## src/rtl/me_result_serializer.sv

```systemverilog
// Serializes DATA_W-bit results as start/data(LSB first)/stop frames on one wire.
// Define ME_SER_PARITY_EN to insert an even-parity bit after the data bits.
module me_result_serializer #(
    parameter int unsigned DATA_W     = 20,
    parameter int unsigned FIFO_DEPTH = 4,
    parameter int unsigned BIT_CYCLES = 1
) (
    input  logic              clk,
    input  logic              rst,
    input  logic              init,
    input  logic [DATA_W-1:0] res_data,
    input  logic              res_valid,
    output logic              res_ready,
    output logic              serial20,
    output logic              busy,
    output logic [15:0]       frames_sent
);
    localparam int unsigned PTR_W = (FIFO_DEPTH > 1) ? $clog2(FIFO_DEPTH) : 1;
    localparam int unsigned CNT_W = PTR_W + 1;
    localparam int unsigned CYC_W = (BIT_CYCLES > 1) ? $clog2(BIT_CYCLES) : 1;
    localparam int unsigned BIT_W = (DATA_W > 1) ? $clog2(DATA_W) : 1;

`ifdef ME_SER_PARITY_EN
    typedef enum logic [2:0] {StIdle, StStart, StData, StParity, StStop} state_e;
`else
    typedef enum logic [1:0] {StIdle, StStart, StData, StStop} state_e;
`endif

    state_e              state_q, state_d;
    logic [DATA_W-1:0]   mem_q [FIFO_DEPTH];
    logic [PTR_W-1:0]    wr_ptr_q, rd_ptr_q;
    logic [CNT_W-1:0]    count_q, count_d;
    logic [DATA_W-1:0]   shift_q, shift_d;
    logic [BIT_W-1:0]    bit_q, bit_d;
    logic [CYC_W-1:0]    cyc_q, cyc_d;
    logic                serial_q, serial_d;
    logic                busy_q, busy_d;
    logic [15:0]         frames_q, frames_d;
    logic                push, pop, bit_end;
`ifdef ME_SER_PARITY_EN
    logic                par_q, par_d;
`endif

    assign res_ready   = !init && !rst && (count_q < CNT_W'(FIFO_DEPTH));
    assign push        = res_valid && res_ready;
    assign pop         = (state_q == StIdle) && (count_q != '0);
    assign bit_end     = (cyc_q == CYC_W'(BIT_CYCLES - 1));
    assign serial20    = serial_q;
    assign busy        = busy_q;
    assign frames_sent = frames_q;

    always_comb begin
        state_d  = state_q;
        shift_d  = shift_q;
        bit_d    = bit_q;
        cyc_d    = cyc_q;
        serial_d = serial_q;
        frames_d = frames_q;
`ifdef ME_SER_PARITY_EN
        par_d    = par_q;
`endif
        if (state_q != StIdle) begin
            cyc_d = bit_end ? '0 : cyc_q + CYC_W'(1);
        end
        case (state_q)
            StIdle: begin
                serial_d = 1'b1;
                if (pop) begin
                    state_d  = StStart;
                    shift_d  = mem_q[rd_ptr_q];
                    serial_d = 1'b0;
                    cyc_d    = '0;
`ifdef ME_SER_PARITY_EN
                    par_d    = ^mem_q[rd_ptr_q];
`endif
                end
            end
            StStart: begin
                if (bit_end) begin
                    state_d  = StData;
                    serial_d = shift_q[0];
                    shift_d  = shift_q >> 1;
                    bit_d    = '0;
                end
            end
            StData: begin
                if (bit_end) begin
                    if (bit_q == BIT_W'(DATA_W - 1)) begin
`ifdef ME_SER_PARITY_EN
                        state_d  = StParity;
                        serial_d = par_q;
`else
                        state_d  = StStop;
                        serial_d = 1'b1;
`endif
                    end else begin
                        bit_d    = bit_q + BIT_W'(1);
                        serial_d = shift_q[0];
                        shift_d  = shift_q >> 1;
                    end
                end
            end
`ifdef ME_SER_PARITY_EN
            StParity: begin
                if (bit_end) begin
                    state_d  = StStop;
                    serial_d = 1'b1;
                end
            end
`endif
            StStop: begin
                if (bit_end) begin
                    state_d  = StIdle;
                    serial_d = 1'b1;
                    frames_d = frames_q + 16'd1;
                end
            end
            default: state_d = StIdle;
        endcase
    end

    always_comb begin
        count_d = count_q;
        case ({push, pop})
            2'b10:   count_d = count_q + CNT_W'(1);
            2'b01:   count_d = count_q - CNT_W'(1);
            default: count_d = count_q;
        endcase
        busy_d = (state_d != StIdle) || (count_d != '0);
    end

    always_ff @(posedge clk) begin
        if (rst || init) begin
            state_q  <= StIdle;
            wr_ptr_q <= '0;
            rd_ptr_q <= '0;
            count_q  <= '0;
            shift_q  <= '0;
            bit_q    <= '0;
            cyc_q    <= '0;
            serial_q <= 1'b1;
            busy_q   <= 1'b0;
`ifdef ME_SER_PARITY_EN
            par_q    <= 1'b0;
`endif
        end else begin
            state_q  <= state_d;
            if (push) wr_ptr_q <= wr_ptr_q + PTR_W'(1);
            if (pop)  rd_ptr_q <= rd_ptr_q + PTR_W'(1);
            count_q  <= count_d;
            shift_q  <= shift_d;
            bit_q    <= bit_d;
            cyc_q    <= cyc_d;
            serial_q <= serial_d;
            busy_q   <= busy_d;
`ifdef ME_SER_PARITY_EN
            par_q    <= par_d;
`endif
        end
    end

    // init aborts frames but keeps the completed-frame count
    always_ff @(posedge clk) begin
        if (rst) begin
            frames_q <= '0;
        end else if (!init) begin
            frames_q <= frames_d;
        end
    end

    always_ff @(posedge clk) begin
        if (push) mem_q[wr_ptr_q] <= res_data;
    end
endmodule

```

## config.mk

```make
export PLATFORM = asap7
export DESIGN_NAME = me_result_serializer
export DESIGN_NICKNAME = d
export VERILOG_FILES = /design/src/rtl/me_result_serializer.sv
export SDC_FILE = /design/constraint.sdc
export NUM_CORES = 1
export LEC_CHECK = 0
export BUFFER_PORTS_ARGS = -buffer_cell BUFx2_ASAP7_75t_R
export CAP_MARGIN = 20
export CORE_UTILIZATION = 50
export CORNER = TC
export DETAILED_ROUTE_END_ITERATION = 8
export MAX_ROUTING_LAYER = M5
export PLACE_DENSITY = 0.71
export SLEW_MARGIN = 20
export SYNTH_ARGS = -nofsm -noshare
export SYNTH_HDL_FRONTEND = slang
export SYNTH_SLANG_ARGS = --single-unit
```

## constraint.sdc

```tcl
# times in ps, capacitances in fF
create_clock -name clk -period 630 [get_ports clk]
set_input_delay 31.5 -clock clk [delete_from_list [all_inputs] [get_ports clk]]
set_output_delay 31.5 -clock clk [all_outputs]
set_load 2 [all_outputs]
```

==> results by group <==
Clocking
  • Bufs on Longest Clock Path: 2
  • H-tree levels: 4
  • Num Clock Sinks: approximately 140
  • Worst skew pair latency: 84 ps
  • CTS tree: built
  • Root buffer cell: BUFx4
  • Post-CTS Resized: 0
  • Clock transition at the registers of the reported paths: 15 ps
  • TritonCTS buffer count: 17

Logic synthesis
  • Ys flop type: DFFHQNx1
  • Post-synthesis compound-gate area fraction: 0.2128
  • Synth Warn #: 1
  • Ys async rst share: 0
  • Synth top area share: 0.4303
  • Syn_nets: approximately 750
  • Area share of fa/ha/maj cells after synthesis: 0.002231
  • Syn Area/Cell: 0.1255 um2
  • Post-synth top area cell: DFFHQNx1
  • Largest family of logic cells by synthesized area: simple AND/OR/NAND/NOR gates
  • Post-synthesis xor/xnor area fraction: 0.02550
  • Syn Inst Count: around 730
  • Post-synthesis sequential area ratio: 0.4303
  • Cell Area, Synth: approximately 91 um2
  • Most common cell in the netlist: DFFHQNx1
  • Synth area leaders: DFFHQNx1 43%, OA211x2 8.2%, NOR2x1 8.1%, NAND2x1 6.9%, AO21x1 6.6%
  • Yosys reg bits: around 140
  • Synth cell count leaders: 135 x DFFHQNx1, 96 x INVx1, 85 x NOR2x1
  • Simple-Gate Fraction of Synth Area: 0.2442
  • Synth cell types: 28

Worst setup path
  • Crit-path max FO: 40
  • Worst EP required: about 710 ps
  • Crit path launch type: flop
  • Element type at the critical path end: flop
  • CP Class: reg -> reg
  • R2R Path Start: state_q[1]
  • R2R Setup Slk: 254 ps
  • WP data arrival: roughly 450 ps
  • Worst reg2reg endpoint: shift_q[0]
  • Worst R2R Path Depth: 5

Route
  • M2 Wirelength: 653 um
  • M3 Wirelength: about 740 um
  • DR pass1 iterations: 3
  • Routed WL: approximately 1.5 mm
  • Antenna Nets Post-Route: 0
  • DRC errors left: 0
  • M4 wire len: 89 um
  • Routed vias: 6,035
  • DR iter-0 viols: just over 100
  • Wire per inst: between 1.5 and 2 um
  • Post-DR vias/cell: about 6.7

Timing
  • Fin. max-slew vios: 0
  • Post-route minimum period: roughly 380 ps
  • Final hold vios: 0
  • TNS Setup: 0 ps
  • Slew @ Worst Pin: about 180 ps
  • Final Skew: 5.796 ps
  • Final setup fails: 0
  • RSZ-0062 raised after global routing: no
  • Final period util: 0.5966
  • Slew headroom: 0.4347
  • Fmax: between 2000 and 3000 MHz

Power and ir drop
  • Clock power frac: 0.394
  • Total power: ~690 uW
  • Sw frac: 0.2468
  • Combinational Power Share: 0.163
  • Leak: 97.20 nW
  • Sequential power share: 0.443
  • P_sw: about 170 uW
  • Internal: 519.9 uW
  • Power density over the cells: between 6000 and 7000 mW/mm2
  • Max VDD drop: approximately 2 mV

Cells and area
  • Final net count: 817
  • Sequential Area: roughly 39 um2
  • Area growth from synthesis to layout: 12.94%
  • Area of the multi-input gates: around 44 um2
  • Finished Core Util: 0.5808
  • Fillers: between 900 and 1,000
  • Diodes inserted: 0
  • Fraction of layout cells with a size suffix above 1: 0.3329

Global route
  • First-pass GRT wire length: 2.547 mm
  • Vias in the first global route: between 5,000 and 6,000
  • Largest net degree at the start of global routing: around 60
  • Grt ovf: 0
  • GRT Total Usage: 0.1040

Die
  • Chip Width: roughly 16 um
  • Die area: between 200 and 250 um2
  • I/O Pins: between 40 and 50
  • Core box area: 177.9 um2
  • Die Height: roughly 16 um
  • Cell Rows: 49
  • Starting density of the core: 0.5142

Placed design
  • Placer Congestion: around 0.57
  • HPWL after DPL: approximately 970 um
  • Port Buffers: 42

Status
  • Outcome: completed

Hold path
  • Worst Hold Path EP: mem_q[0][1]
  • Hold_sp: res_data[1]
  • Worst min path class: in -> reg
  • Hold Path Stages: 4

Flow run
  • Max cap viols: 0
## worst max path at each step
stage                          start              to  slack [ps]  depth (start not counted)
final                     state_q[1]      shift_q[0]         254                          5
after global placement          init            busy         268                         10
after detailed placement        init            busy         261                         10
after global routing            flop      shift_q[5]         247                          5
after floorplan           state_q[0]  frames_sent[8]         338                          7
after CTS                       flop     shift_q[13]         260                          5
## final cells by class
class                      count  share of cell area
clock buffer                  25             0.04784
inverter                      96             0.04064
clock inverter                 7            0.007903
tap                           98             0.02766
sequential                   135              0.3812
multi-input combinational    451              0.4292
timing repair buffer          91             0.06562
## cells by family after synthesis
logic type,count (synthesis)
AND/OR/NAND/NOR,249
XOR/XNOR,14
buffers and inverters,143
flip-flops,135
AO/OA/AOI/OAI,187
adder cells (fa/ha/maj),1
## state kept, by name, summed over array words and instances, names as in the netlist, 2 cells and up, named ones only
name,flops
count_q,3
rd_ptr_q,2
bit_q,5
shift_q,20
state_q,2
wr_ptr_q,2
frames_sent,16
mem_q,80
## power groups by stage
| stage | logic (mW) | registers, mW | clock network (mW) |
|---|---|---|---|
| 2_1_floorplan | 0.101 | 0.310 | 0 |
| 3_3_place_gp | 0.107 | 0.313 | 0 |
| 3_5_place_dp | 0.108 | 0.313 | 0 |
| 4_1_cts | 0.113 | 0.306 | 0.274 |
| 5_1_grt | 0.119 | 0.306 | 0.283 |
| 6_report | 0.113 | 0.306 | 0.272 |
## routing by layer
metal | GRT usage | up-vias | part of all wire
M6 | - | 0 | 0
M7 | - | - | 0
M4 | 0.02321 | 37 | 0.058
M3 | 0.1600 | 231 | 0.49
M1 | - | 2513 | -
M2 | 0.1812 | 3254 | 0.43
M5 | 0.02530 | 0 | 0.024
## through the flow
stage                     area (um2)  std cells  hold slack [ps]  setup slack (ps)
after detailed placement       94.42        828            61.40             261.3
after floorplan                91.47        729            39.71             338.0
after global placement         94.42        828            60.45             268.3
after global routing           103.3        903            1.717             247.2
after CTS                      103.3        903            4.245             260.4
final                          103.3        903            6.821             254.1
## repair_timing
item / 4_1_cts / 5_1_grt
setup buffers: 0 / 0
hold buffers: 43 / 0
hold endpoints to repair: 84 / 0
## worst max-delay path: stages (launching register included)
cell and delay (ps):
DFFHQNx1 90, AND2x2 51, AND2x2 30, AO211x2 69, OA211x2 81, OA21x2 25
## layout by cell type, fill, tap and decap left out, types with 3 or more instances in the layout
master / n
DFFHQNx1: 134
INVx1: 96
BUFx2: 87
NOR2x1: 85
NAND2x1: 72
AO21x1: 69
OA211x2: 64
OA21x2: 43
OR3x1: 30
AND2x2: 20
BUFx10: 17
AND3x1: 16
OR4x1: 7
OR5x1: 6
XNOR2x2: 6
XNOR2x1: 6
AND4x1: 5
BUFx3: 5
OR2x2: 4
OAI21x1: 4
INVx3: 4
AOI21x1: 3
BUFx4f: 3
Power figures use the tool's default switching activity.
